===== src/rtl/down_counter.sv =====
// Loadable, cascadable N-bit down counter with borrow chain and a one-shot countdown FSM.
// Define DOWN_COUNTER_RELOAD_EN to add a reload register for periodic done pulses.
module down_counter #(
    parameter int unsigned N = 4
) (
    input  logic         clk,
    input  logic         reset,
    input  logic         load,
    input  logic [N-1:0] d,
    input  logic         bin,
    output logic [N-1:0] q,
    output logic         bout,
    output logic         busy,
    output logic         done
);

    localparam logic [N-1:0] One = N'(1);

    typedef enum logic [1:0] {StIdle, StRun, StDone} state_e;

    state_e       state_q, state_d;
    logic [N-1:0] cnt_q, cnt_d;
    logic         busy_q, busy_d;
    logic         done_q, done_d;
    logic [N-1:0] wrap_val;
    logic         rearm;

`ifdef DOWN_COUNTER_RELOAD_EN
    logic [N-1:0] reload_q;

    always_ff @(posedge clk) begin
        if (reset) begin
            reload_q <= '0;
        end else if (load) begin
            reload_q <= d;
        end
    end

    assign wrap_val = reload_q;
    assign rearm    = (reload_q != '0);
`else
    assign wrap_val = '1;
    assign rearm    = 1'b0;
`endif

    // Combinational borrow so a chain of slices steps as one wide counter per cycle.
    assign bout = (cnt_q == '0) && bin;

    always_comb begin
        cnt_d = cnt_q;
        if (load) begin
            cnt_d = d;
        end else if (bin) begin
            cnt_d = (cnt_q == '0) ? wrap_val : cnt_q - One;
        end
    end

    always_ff @(posedge clk) begin
        if (reset) begin
            state_q <= StIdle;
            cnt_q   <= '0;
            busy_q  <= 1'b0;
            done_q  <= 1'b0;
        end else begin
            state_q <= state_d;
            cnt_q   <= cnt_d;
            busy_q  <= busy_d;
            done_q  <= done_d;
        end
    end

    always_comb begin
        state_d = state_q;
        if (load) begin
            state_d = (d != '0) ? StRun : StDone;
        end else begin
            unique case (state_q)
                StIdle: state_d = StIdle;
                StRun: begin
                    if (bin && (cnt_q == One)) begin
                        state_d = StDone;
                    end
                end
                StDone:  state_d = rearm ? StRun : StIdle;
                default: state_d = StIdle;
            endcase
        end
    end

    // Flags are registered from the next state so they line up with state_q.
    always_comb begin
        busy_d = (state_d == StRun);
        done_d = (state_d == StDone);
    end

    assign q    = cnt_q;
    assign busy = busy_q;
    assign done = done_q;

endmodule


===== config.mk =====
export PLATFORM = asap7
export DESIGN_NAME = down_counter
export DESIGN_NICKNAME = d
export VERILOG_FILES = /design/src/rtl/down_counter.sv
export SDC_FILE = /design/constraint.sdc
export NUM_CORES = 1
export LEC_CHECK = 0
export BUFFER_PORTS_ARGS = -buffer_cell BUFx2_ASAP7_75t_R
export CAP_MARGIN = 20
export CORE_AREA = 1 1 5.1 5.3
export CORNER = WC
export CTS_CLUSTER_SIZE = 10
export DETAILED_ROUTE_END_ITERATION = 10
export DIE_AREA = 0 0 6.1 6.3
export PLACE_DENSITY = 0.69
export SYNTH_ARGS = -nofsm -noshare
export SYNTH_HDL_FRONTEND = slang
export SYNTH_SLANG_ARGS = --single-unit
export TNS_END_PERCENT = 30

===== constraint.sdc =====
# times in ps, capacitances in fF
create_clock -name clk -period 852 [get_ports clk]
set_input_delay 42.6 -clock clk [delete_from_list [all_inputs] [get_ports clk]]
set_output_delay 42.6 -clock clk [all_outputs]
set_load 3 [all_outputs]

# Yosys cells after proc, flatten, opt, wreduce, memory -nomap -nowiden
# Index checks and enable logic that the tools add are counted.
[classes] addsub=1 multipliers=0 div_mod_pow=0 n_lt_le_gt_ge=0 eq_ne=4 n_shift=0 muxes=7 bitwise_logic=0 reduce_logical=5
[op_table] operator="$mux W4" count=3
[op_table] operator="$mux W2" count=4
[op_table] operator="$eq A2 B1 Y1 const B" count=2
[op_table] operator="$eq A4 B1 Y1 const B" count=1
[op_table] operator="$logic_not A4 Y1" count=1
[op_table] operator="$reduce_bool A4 Y1" count=1
[op_table] operator="$sub A4 B1 Y4 const B" count=1
[op_table] operator="$eq A2 B2 Y1 const B" count=1
[op_table] operator="$logic_and A1 B1 Y1" count=2
[op_table] operator="$reduce_bool A2 Y1" count=1
[word_totals] ff_bits=8 latchBits=0 ram_bits=0 mem_bits_ro=0 input_bits=8 output_inout_bits=7 n_memories=0

# Longest topological paths before layout
# Gate-level depths: netlist of run 1.
[depth] ltp_word=6 mapped_depth=5 ltp_nobuf=3

# Least setup slack after synthesis of run 1
# No wires, ideal clock.
[synth_timing] kind="reg-to-reg" from="reg cnt_q[1], in the netlist q[1]" to="reg done_q, in the netlist done" setup_time_ps=26.8 arrival_ps=266.1 required_time_ps=825.2 path_slack_ps=559.1 path_stages_with_launch=5 path_buffers=1 period_less_slack_ps=292.9 cell_sequence="DFFHQNx1 AND4x2 AND4x1 OA211x2 BUFx6f"
[synth_via] elab_chain_cells=6
[synth_lines] item="from (decl)" line="22" source="logic [N-1:0] cnt_q, cnt_d;"
[synth_lines] item="from (signal assigned)" line="66" source="cnt_q <= cnt_d;"
[synth_lines] item="$eq A4 B1 Y1" line="80" source="if (bin && (cnt_q == One)) begin"
[synth_lines] item="$logic_and A1 B1 Y1" line="80"
[synth_lines] item="$mux W2" line="80"
[synth_lines] item="$mux W2" line="77" source="unique case (state_q)"
[synth_lines] item="$mux W2" line="74" source="if (load) begin"
[synth_lines] item="$eq A2 B2 Y1" line="93" source="done_d = (state_d == StDone);"
[synth_lines] item="to (signal assigned)" line="68" source="done_q <= done_d;"
[synth_lines] item="to (decl)" line="24" source="logic done_q, done_d;"
# No other way between the ends.
# A chain may end at the register's enable or synchronous reset.

# Worst setup path after layout of run 1
[layout_timing] from="reg cnt_q[1], in the netlist q[1]" to="out bout"
[layout_via] elab_chain_cells=2
[layout_lines] item="$logic_not A4 Y1" line="47" source="assign bout = (cnt_q == '0) && bin;"
[layout_lines] item="$logic_and A1 B1 Y1" line="47"
[layout_lines] item="to (decl)" line="12" source="output logic bout,"
# No other way between the ends.

==> summary.md, run 1 <==
| Metric | Value |
|---|---|
| Status | `completed` |
| Share of cells above drive strength 1 | `47.4%` |
| Most used routing layer | `M2` |
| Setup-failing EPs final | `0` |
| H-tree levels | `1` |
| Cell Area, Synth | `5.69 um2` |
| Final count of pins violating max slew | `0` |
| IO Pins | `15` |
| Clk buf depth | `2` |
| Layout net count | `67` |
| Slew headroom | `66.9%` |
| # diodes | `0` |
| Port Buffers | `14` |
| Vias | `431` |
| FFs w/ async S/R, synth | `0%` |
| Vias per inst | `4.95` |
| Post-layout util | `43.1%` |
| Post-CTS Hold Buffers | `0` |
| Top Family by Delay on Critical Path | `simple AND/OR/NAND/NOR gates` |
| Final wirelength | `98 um` |
| Reg2Reg Launch Point | `q[0]` |
| Reg2Reg Depth | `3` |
| Most frequent cells in the layout | `BUFx2, INVx1, NAND2x1, DFFHQNx1` |
| Comb pwr share | `27.3%` |
| Post-Syn Area per Cell | `0.124 um2` |
| Slowest-stage cell, CP | `DFFHQNx1` |
| M3 Usage GRT | `5.04%` |
| Fmax | `3000 MHz` |
| Register area share after synthesis | `30.8%` |
| Yosys reg bits | `6` |
| Int Power | `0.0124 mW` |
| Vias in the first global route | `379` |
| Core Area | `16.4 um2` |
| Worst-path fanout max | `5` |
| Crit share post-route | `39.1%` |
| Area grow syn2layout | `24.4%` |
| Top flip-flop cell by instance count after synthesis | `DFFHQNx1` |
| Die Area | `38.4 um2` |
| Post-CTS Setup Bufs | `0` |
| LEAKAGE | `73.7 nW` |
| Reg clk slew, reported paths | `19 ps` |
| Die W | `6.10 um` |
| Worst R2R Setup Slack | `564 ps` |
| Worst vdd ir | `425 uV` |
| Fill count | `90` |
| Crit Reg-Reg Endpoint | `q[3]` |
| Starting Density | `34.7%` |
| Die Height | `6.30 um` |
| Largest net degree at the start of global routing | `12` |
| Worst setup path end | `bout` |
| Root buffer cell | `BUFx2` |
| Hold_ws | `15.1 ps` |
| Sequential Power Share | `44.4%` |
| CTS tree | `done` |
| Unrepaired setup endpoints after global routing | `no` |
| Resize count post-CTS | `0` |
| Crit path depth | `3` |
| Worst-path cell chain | `AND4x2, AND2x2, BUFx2` |
| WL/cell | `1.13 um` |
| Hold Crit Depth | `2` |
| Worst Setup End Kind | `output pin` |
| Area of the multi-input gates | `2.77 um2` |
| Gr ovfl total | `0` |
| Synth warnings | `1` |
| Critical path startpoint | `q[1]` |
| Overall power | `0.0178 mW` |
| Crit path buffers/inverters | `1` |
| Row count | `15` |
| TritonCTS buffer count | `3` |
| Worst EP required | `809 ps` |
| Startpoint types | `flop` |
| Final Hold Violating Endpoints | `0` |
| WP data arrival | `290 ps` |
| Grt M4 use | `1.95%` |
| M2 Use GR | `7.07%` |
| GR Util All Layers | `3.52%` |
| Yosys cell types | `20` |
| Initial drt markers | `0` |
| Max Cap Violations | `0` |
| # DRC | `0` |
| Worst skew pair latency | `52 ps` |
| Tmin final | `333 ps` |
| Slew @ Worst Pin | `106 ps` |
| CTS sink cnt | `6` |
| Synth Net Count | `54` |
| Drt pass-1 iters | `1` |
| Wire length of the first global-routing pass | `158 um` |
| Hold Path Class | `primary input to flop` |
| Post-route ant nets | `0` |
| P_sw | `0.00532 mW` |
| Slowest stage delay, CP | `100 ps` |
| Commonest non-fill, non-tap cell in the layout | `BUFx2` |
| Syn Inst Count | `46` |
| Pwr dens | `2520 nW/um2` |
| Reg area | `1.75 um2` |
| CP Class | `flop to output pin` |
| Clock power share | `28.3%` |
| Sw Ratio | `29.9%` |
| Setup Skew | `2.73 ps` |
| GPL Wtd Cong | `0.463` |
| Dpl hpwl | `79.1 um` |
| Fin Setup TNS | `0 ps` |
[synthesized netlist by cell type (2+ instances only)]
| cell type | n | share of area [%] |
|---|---|---|
| DFFHQNx1 | 6 | 31 |
| INVx1 | 6 | 4.6 |
| NAND2x1 | 6 | 9.2 |
| BUFx6f | 4 | 10 |
| AND4x2 | 2 | 4.1 |
| AO21x1 | 2 | 3.1 |
| AO32x1 | 2 | 4.1 |
| BUFx2 | 2 | 2.6 |
| INVx4 | 2 | 3.1 |
| NOR2x1 | 2 | 3.1 |
| OA211x2 | 2 | 4.1 |
| OA21x2 | 2 | 3.6 |
[state kept, by name, indices dropped and copies added, names as in the netlist]
name	cells
done	1
q	4
state_q	1
[cells by family (layout without fill, tap and decap cells)]
group           count (synthesis)  in the layout  synth area share [%]
simple gates                   15             15                  25.9
compound gates                  9              9                  16.9
buf+inv                        14             25                  20.5
flops                           6              6                  30.8
xor+xnor                        2              2                  5.90
[power by group through the flow]
stage / clock network [mW] / registers [mW] / logic, mW
2_1_floorplan: 0 / 0.00783 / 0.00442
3_3_place_gp: 0 / 0.00805 / 0.00488
3_5_place_dp: 0 / 0.00807 / 0.00487
4_1_cts: 0.00507 / 0.00790 / 0.00489
5_1_grt: 0.00549 / 0.00794 / 0.00506
6_report: 0.00504 / 0.00790 / 0.00486
[through the flow]
step | setup slack [ps] | area (um2) | std cells
2_1_floorplan | 559 | 5.69 | 46
3_3_place_gp | 567 | 6.85 | 84
3_5_place_dp | 563 | 6.85 | 84
4_1_cts | 517 | 7.07 | 87
5_1_grt | 509 | 7.07 | 87
6_report | 519 | 7.07 | 87
[routing by layer]
layer	wire length [um]	part of all wire (%)	vias up
M1	-	-	169
M2	39	40	227
M3	39	40	23
M4	9	9.2	12
M5	9	9.2	0
M6	0	0	0
M7	0	0	-
[worst min path at each step]
| stage | from | endpoint | slack [ps] |
|---|---|---|---|
| floorplan | reset | q[1] | 34 |
| global placement | reset | q[1] | 72 |
| detailed placement | reset | q[1] | 72 |
| CTS | reset | q[1] | 14 |
| global route | reset | q[1] | 13 |
| finish | reset | q[1] | 15 |
[area by class of cell]
cell class / instances / share of cell area, %
multi-input combinational: 26 / 39.2
sequential: 6 / 24.7
timing repair buffer: 14 / 14.4
tap: 30 / 12.4
inverter: 8 / 6.19
clock buffer: 3 / 3.09
(Power assumes the default switching activity.)
==> inputs of run 2 (changes only) <==
==> constraint.sdc (replaced) <==
# times in ps, capacitances in fF
create_clock -name clk -period 320 [get_ports clk]
set_input_delay 16 -clock clk [delete_from_list [all_inputs] [get_ports clk]]
set_output_delay 16 -clock clk [all_outputs]
set_load 3 [all_outputs]
==> run 2 against run 1 <==
Utilization rose by 1.3 points. First-iteration DRC count rose by 5. Largest power group unchanged. Final cell count rose by 3.4%. Critical endpoint unchanged. Combinational power rose to 2.8 times the previous value. Routed wire length rose by 4.1%. Largest cell class unchanged. Highest routed layer unchanged. Flip-flop and latch count did not move.
==> summary.md, run 2 (synthesis gave the netlist of run 1 again) <==
| Metric | Value |
|---|---|
| Status | `completed` |
| Design Area, Final | `7.29 um2` |
| Largest net degree at the start of global routing | `12` |
| Slowest-stage cell, CP | `DFFHQNx1` |
| Most frequent cells in the layout | `BUFx2, INVx1, NAND2x1, DFFHQNx1` |
| Crit path buffers/inverters | `1` |
| Overall power | `0.0482 mW` |
| Gr ovfl total | `0` |
| Post-route ant nets | `0` |
| Drt pass-1 iters | `4` |
| Slew @ Worst Pin | `69.8 ps` |
| Hold Crit Depth | `2` |
| WL/cell | `1.13 um` |
| CTS tree | `done` |
| Post-layout util | `44.4%` |
| WL M3 | `45 um` |
| Worst vdd ir | `1850 uV` |
| Post-CTS Setup Bufs | `0` |
| Worst skew pair latency | `53 ps` |
| Pwr dens | `6610 nW/um2` |
| Root buffer cell | `BUFx2` |
| Final Hold Violating Endpoints | `0` |
| TritonCTS buffer count | `3` |
| Worst R2R Setup Slack | `50 ps` |
| # DRC | `0` |
| Resize count post-CTS | `0` |
| Die W | `6.10 um` |
| Core Area | `16.4 um2` |
| Wire length of the first global-routing pass | `171 um` |
| Port Buffers | `14` |
| Layout net count | `70` |
| GR Util All Layers | `3.77%` |
| CTS sink cnt | `6` |
| Commonest non-fill, non-tap cell in the layout | `BUFx2` |
| Row count | `15` |
| Top Family by Delay on Critical Path | `simple AND/OR/NAND/NOR gates` |
| WP data arrival | `289 ps` |
| Reg2Reg Launch Point | `q[2]` |
| Filler-free cell count of the finished design | `90` |
| Worst EP required | `304 ps` |
| Die Area | `38.4 um2` |
| Placed Area | `6.93 um2` |
| Unrepaired setup endpoints after global routing | `no` |
| Worst-path cell chain | `AND4x2, AND2x2, BUFx2` |
| Critical path startpoint | `q[1]` |
| IO Pins | `15` |
| M4 wire len | `11 um` |
| Final wirelength | `102 um` |
| Reg clk slew, reported paths | `20 ps` |
| Vias | `418` |
| Startpoint types | `flop` |
| LEAKAGE | `77.2 nW` |
| Slew headroom | `78.2%` |
| Vias per inst | `4.64` |
| Setup-failing EPs final | `0` |
| Inst Count DP | `85` |
| Max Cap Violations | `0` |
| Slowest stage delay, CP | `99 ps` |
| H-tree levels | `1` |
| Initial drt markers | `5` |
| Share of cells above drive strength 1 | `50.0%` |
| Fin Setup TNS | `0 ps` |
| Largest register FFs | `4` |
| Post-CTS Hold Buffers | `2` |
| Final count of pins violating max slew | `0` |
| Setup Skew | `2.14 ps` |
| Die Height | `6.30 um` |
| CP Class | `flop to output pin` |
| Clk buf depth | `2` |
| # diodes | `0` |
| Reg2Reg Depth | `3` |
| Post-layout worst setup margin | `15.4 ps` |
| Fill count | `98` |
| Worst-path fanout max | `5` |
| Starting Density | `34.7%` |
| Min-delay src | `d[2]` |
| Setup WS pre-CTS | `43.6 ps` |
| Fmax | `3280 MHz` |
| Worst Setup End Kind | `output pin` |
| Tmin final | `305 ps` |
| Hold Path Class | `primary input to flop` |
| Area grow syn2layout | `28.2%` |
| WL M2 | `36 um` |
| Crit share post-route | `95.2%` |
| Crit Reg-Reg Endpoint | `done` |
| Vias in the first global route | `428` |
| Hold EP | `q[2]` |
| Dpl hpwl | `81 um` |
| Hold_ws | `1.82 ps` |
| GPL Wtd Cong | `0.458` |
run 2: cell types whose count changed in the layout (fill, tap and decap cells not counted):
cell / before / now
BUFx2: 17 / 20
run 2: worst max path at each step:
| stage | end | cells after the start | slack (ps) |
|---|---|---|---|
| after floorplan | done | 4 | 27 |
| after global placement | done | 3 | 47 |
| after detailed placement | done | 3 | 44 |
| after global routing | bout | 3 | 4 |
| after CTS | bout | 3 | 14 |
| final | bout | 3 | 15 |
run 2: layout make-up:
| class | instances | area [um2] | area share, % |
|---|---|---|---|
| clock buffer | 3 | 0.219 | 3.00 |
| inverter | 8 | 0.437 | 6.00 |
| multi-input combinational | 26 | 2.77 | 38.0 |
| sequential | 6 | 1.75 | 24.0 |
| tap | 30 | 0.875 | 12.0 |
| timing repair buffer | 17 | 1.24 | 17.0 |
run 2: per-layer routing:
layer  vias up  global-route usage [%]  share of wire (%)
M1         176                       -                  -
M2         206                    7.46                 35
M3          26                    6.10                 44
M4          10                    3.21                 11
M5           0                    2.18                6.9
M6           0                       0                  0
M7           -                       0                  0
run 2: power by group:
part	internal, mW	switching, mW	total [mW]
Sequential	0.0191	0.00155	0.0207
Combinational	0.00694	0.00671	0.0137
Clock	0.00740	0.00642	0.0138
==> inputs of run 3 (changes only) <==
--- a/config.mk
+++ b/config.mk
@@ -7,12 +7,14 @@
 export LEC_CHECK = 0
 export BUFFER_PORTS_ARGS = -buffer_cell BUFx2_ASAP7_75t_R
 export CAP_MARGIN = 20
+export CELL_PAD_IN_SITES_DETAIL_PLACEMENT = 1
+export CELL_PAD_IN_SITES_GLOBAL_PLACEMENT = 1
 export CORE_AREA = 1 1 5.1 5.3
 export CORNER = WC
 export CTS_CLUSTER_SIZE = 10
 export DETAILED_ROUTE_END_ITERATION = 10
 export DIE_AREA = 0 0 6.1 6.3
-export PLACE_DENSITY = 0.69
+export PLACE_DENSITY = 0.84
 export SYNTH_ARGS = -nofsm -noshare
 export SYNTH_HDL_FRONTEND = slang
 export SYNTH_SLANG_ARGS = --single-unit
==> constraint.sdc (replaced) <==
# times in ps, capacitances in fF
create_clock -name clk -period 365 [get_ports clk]
set_input_delay 18.25 -clock clk [delete_from_list [all_inputs] [get_ports clk]]
set_output_delay 18.25 -clock clk [all_outputs]
set_load 3 [all_outputs]
==> run 3 against run 2 <==
Die area did not move. Cell area fell by 1.0%. Global-route usage down 0.053 points. Setup slack better by 41 ps. Flip-flop and latch count stayed put. Register-to-register slack improved by 32 ps. Critical path type unchanged. Largest cell class unchanged. Largest power group unchanged. Highest routed layer unchanged.
==> summary.md, run 3 (synthesis gave the netlist of run 1 again) <==
| Metric | Value |
|---|---|
| LEAKAGE | `76.1 nW` |
| Setup-failing EPs final | `0` |
| Fmax | `3240 MHz` |
| # DRC | `0` |
| Vias | `420` |
| WP data arrival | `290 ps` |
| Commonest non-fill, non-tap cell in the layout | `BUFx2` |
| Vias per inst | `4.72` |
| Int Power | `0.0292 mW` |
| Comb pwr share | `27.8%` |
| P_sw | `0.0126 mW` |
| Starting Density | `34.7%` |
| Setup Skew | `2.97 ps` |
| CTS sink cnt | `6` |
| Worst-path cell chain | `AND4x2, AND2x2, BUFx2` |
| Sw Ratio | `30.0%` |
| Final Hold Violating Endpoints | `0` |
| Pwr dens | `5800 nW/um2` |
| Post-CTS Hold Buffers | `2` |
| Worst vdd ir | `1100 uV` |
| Resize count post-CTS | `0` |
| # diodes | `0` |
| Max Cap Violations | `0` |
| Worst Setup End Kind | `output pin` |
| Gr ovfl total | `0` |
| IO Pins | `15` |
| Drt pass-1 iters | `2` |
| Worst EP required | `347 ps` |
| Worst skew pair latency | `53 ps` |
| Tmin final | `309 ps` |
| Core Area | `16.4 um2` |
| Slew @ Worst Pin | `103 ps` |
| TritonCTS buffer count | `3` |
| CTS tree | `done` |
| GPL Wtd Cong | `0.458` |
| Port Buffers | `14` |
| Area grow syn2layout | `26.9%` |
| Slowest stage delay, CP | `100 ps` |
| Reg clk slew, reported paths | `20 ps` |
| Post-CTS Setup Bufs | `0` |
| Startpoint types | `flop` |
| Post-route ant nets | `0` |
| Share of cells above drive strength 1 | `49.2%` |
| WL/cell | `1.11 um` |
| Final wirelength | `99 um` |
| GR Util All Layers | `3.72%` |
| H-tree levels | `1` |
| Largest net degree at the start of global routing | `12` |
| CP Class | `flop to output pin` |
| Slew headroom | `67.7%` |
| Hold Path Class | `primary input to flop` |
| Final count of pins violating max slew | `0` |
| Largest register FFs | `4` |
| Sequential Power Share | `43.9%` |
| Die Area | `38.4 um2` |
| Dpl hpwl | `82.9 um` |
| Row count | `15` |
| Vias in the first global route | `438` |
| Crit share post-route | `84.6%` |
| Wire length of the first global-routing pass | `172 um` |
| Worst-path fanout max | `5` |
| Hold_ws | `4.07 ps` |
| Slowest-stage cell, CP | `DFFHQNx1` |
| Die Height | `6.30 um` |
| Unrepaired setup endpoints after global routing | `no` |
| Most frequent cells in the layout | `BUFx2, INVx1, NAND2x1, DFFHQNx1` |
| Clk buf depth | `2` |
| Status | `completed` |
| Layout net count | `69` |
| Initial drt markers | `8` |
| Fin Setup TNS | `0 ps` |
| Root buffer cell | `BUFx2` |
| Die W | `6.10 um` |
| Clock power share | `28.3%` |
==> run 3: cell types whose count changed in the layout (fill, tap and decap cells not counted) <==
cell and change:
BUFx2 -1
==> run 3: final timing paths <==
kind	cells past startpoint	end	from	slack, ps
max	3	bout	q[1]	56
min	2	q[2]	d[2]	4
min reg2reg	2	state_q[0]	done	120
max reg2reg	3	q[3]	q[0]	83
==> run 3: metal layers <==
metal | global-route usage, % | routed length, um | vias up
M3 | 6.51 | 42 | 29
M1 | - | - | 174
M2 | 7.40 | 38 | 209
M6 | 0 | 0 | 0
M7 | 0 | 0 | -
M4 | 1.49 | 10 | 8
M5 | 3.05 | 8 | 0
==> run 3: final cells by class <==
type	count	area, um2
Clock buffer	3	0.219
Multi-Input combinational cell	26	2.77
Tap cell	30	0.875
Fill cell	123	9.19
Sequential cell	6	1.75
Timing Repair Buffer	16	1.17
Inverter	8	0.437
==> run 3: power by group through the flow <==
stage                     clock, mW  combinational (mW)  sequential (mW)
after global placement            0              0.0113           0.0188
after CTS                    0.0120              0.0117           0.0184
final                        0.0118              0.0116           0.0184
after global routing         0.0130              0.0122           0.0185
after floorplan                   0              0.0102           0.0183
after detailed placement          0              0.0114           0.0188
==> run 3: critical path: cells and delay by family (launching register included) <==
kind | cells | cell delay, ps
simple gates | 2 | 103
flops | 1 | 100
buf+inv | 1 | 34
==> run 3: stage by stage <==
stage	power, mW	utilization (%)	cell area (um2)	cells	setup slack [ps]
4_1_cts	0.0422	44.0	7.22	89	54.4
3_3_place_gp	0.0301	41.8	6.85	84	80.2
6_report	0.0418	44.0	7.22	89	56.3
3_5_place_dp	0.0302	41.8	6.85	84	76.4
5_1_grt	0.0437	44.0	7.22	89	44.9
2_1_floorplan	0.0285	-	5.69	46	72.1
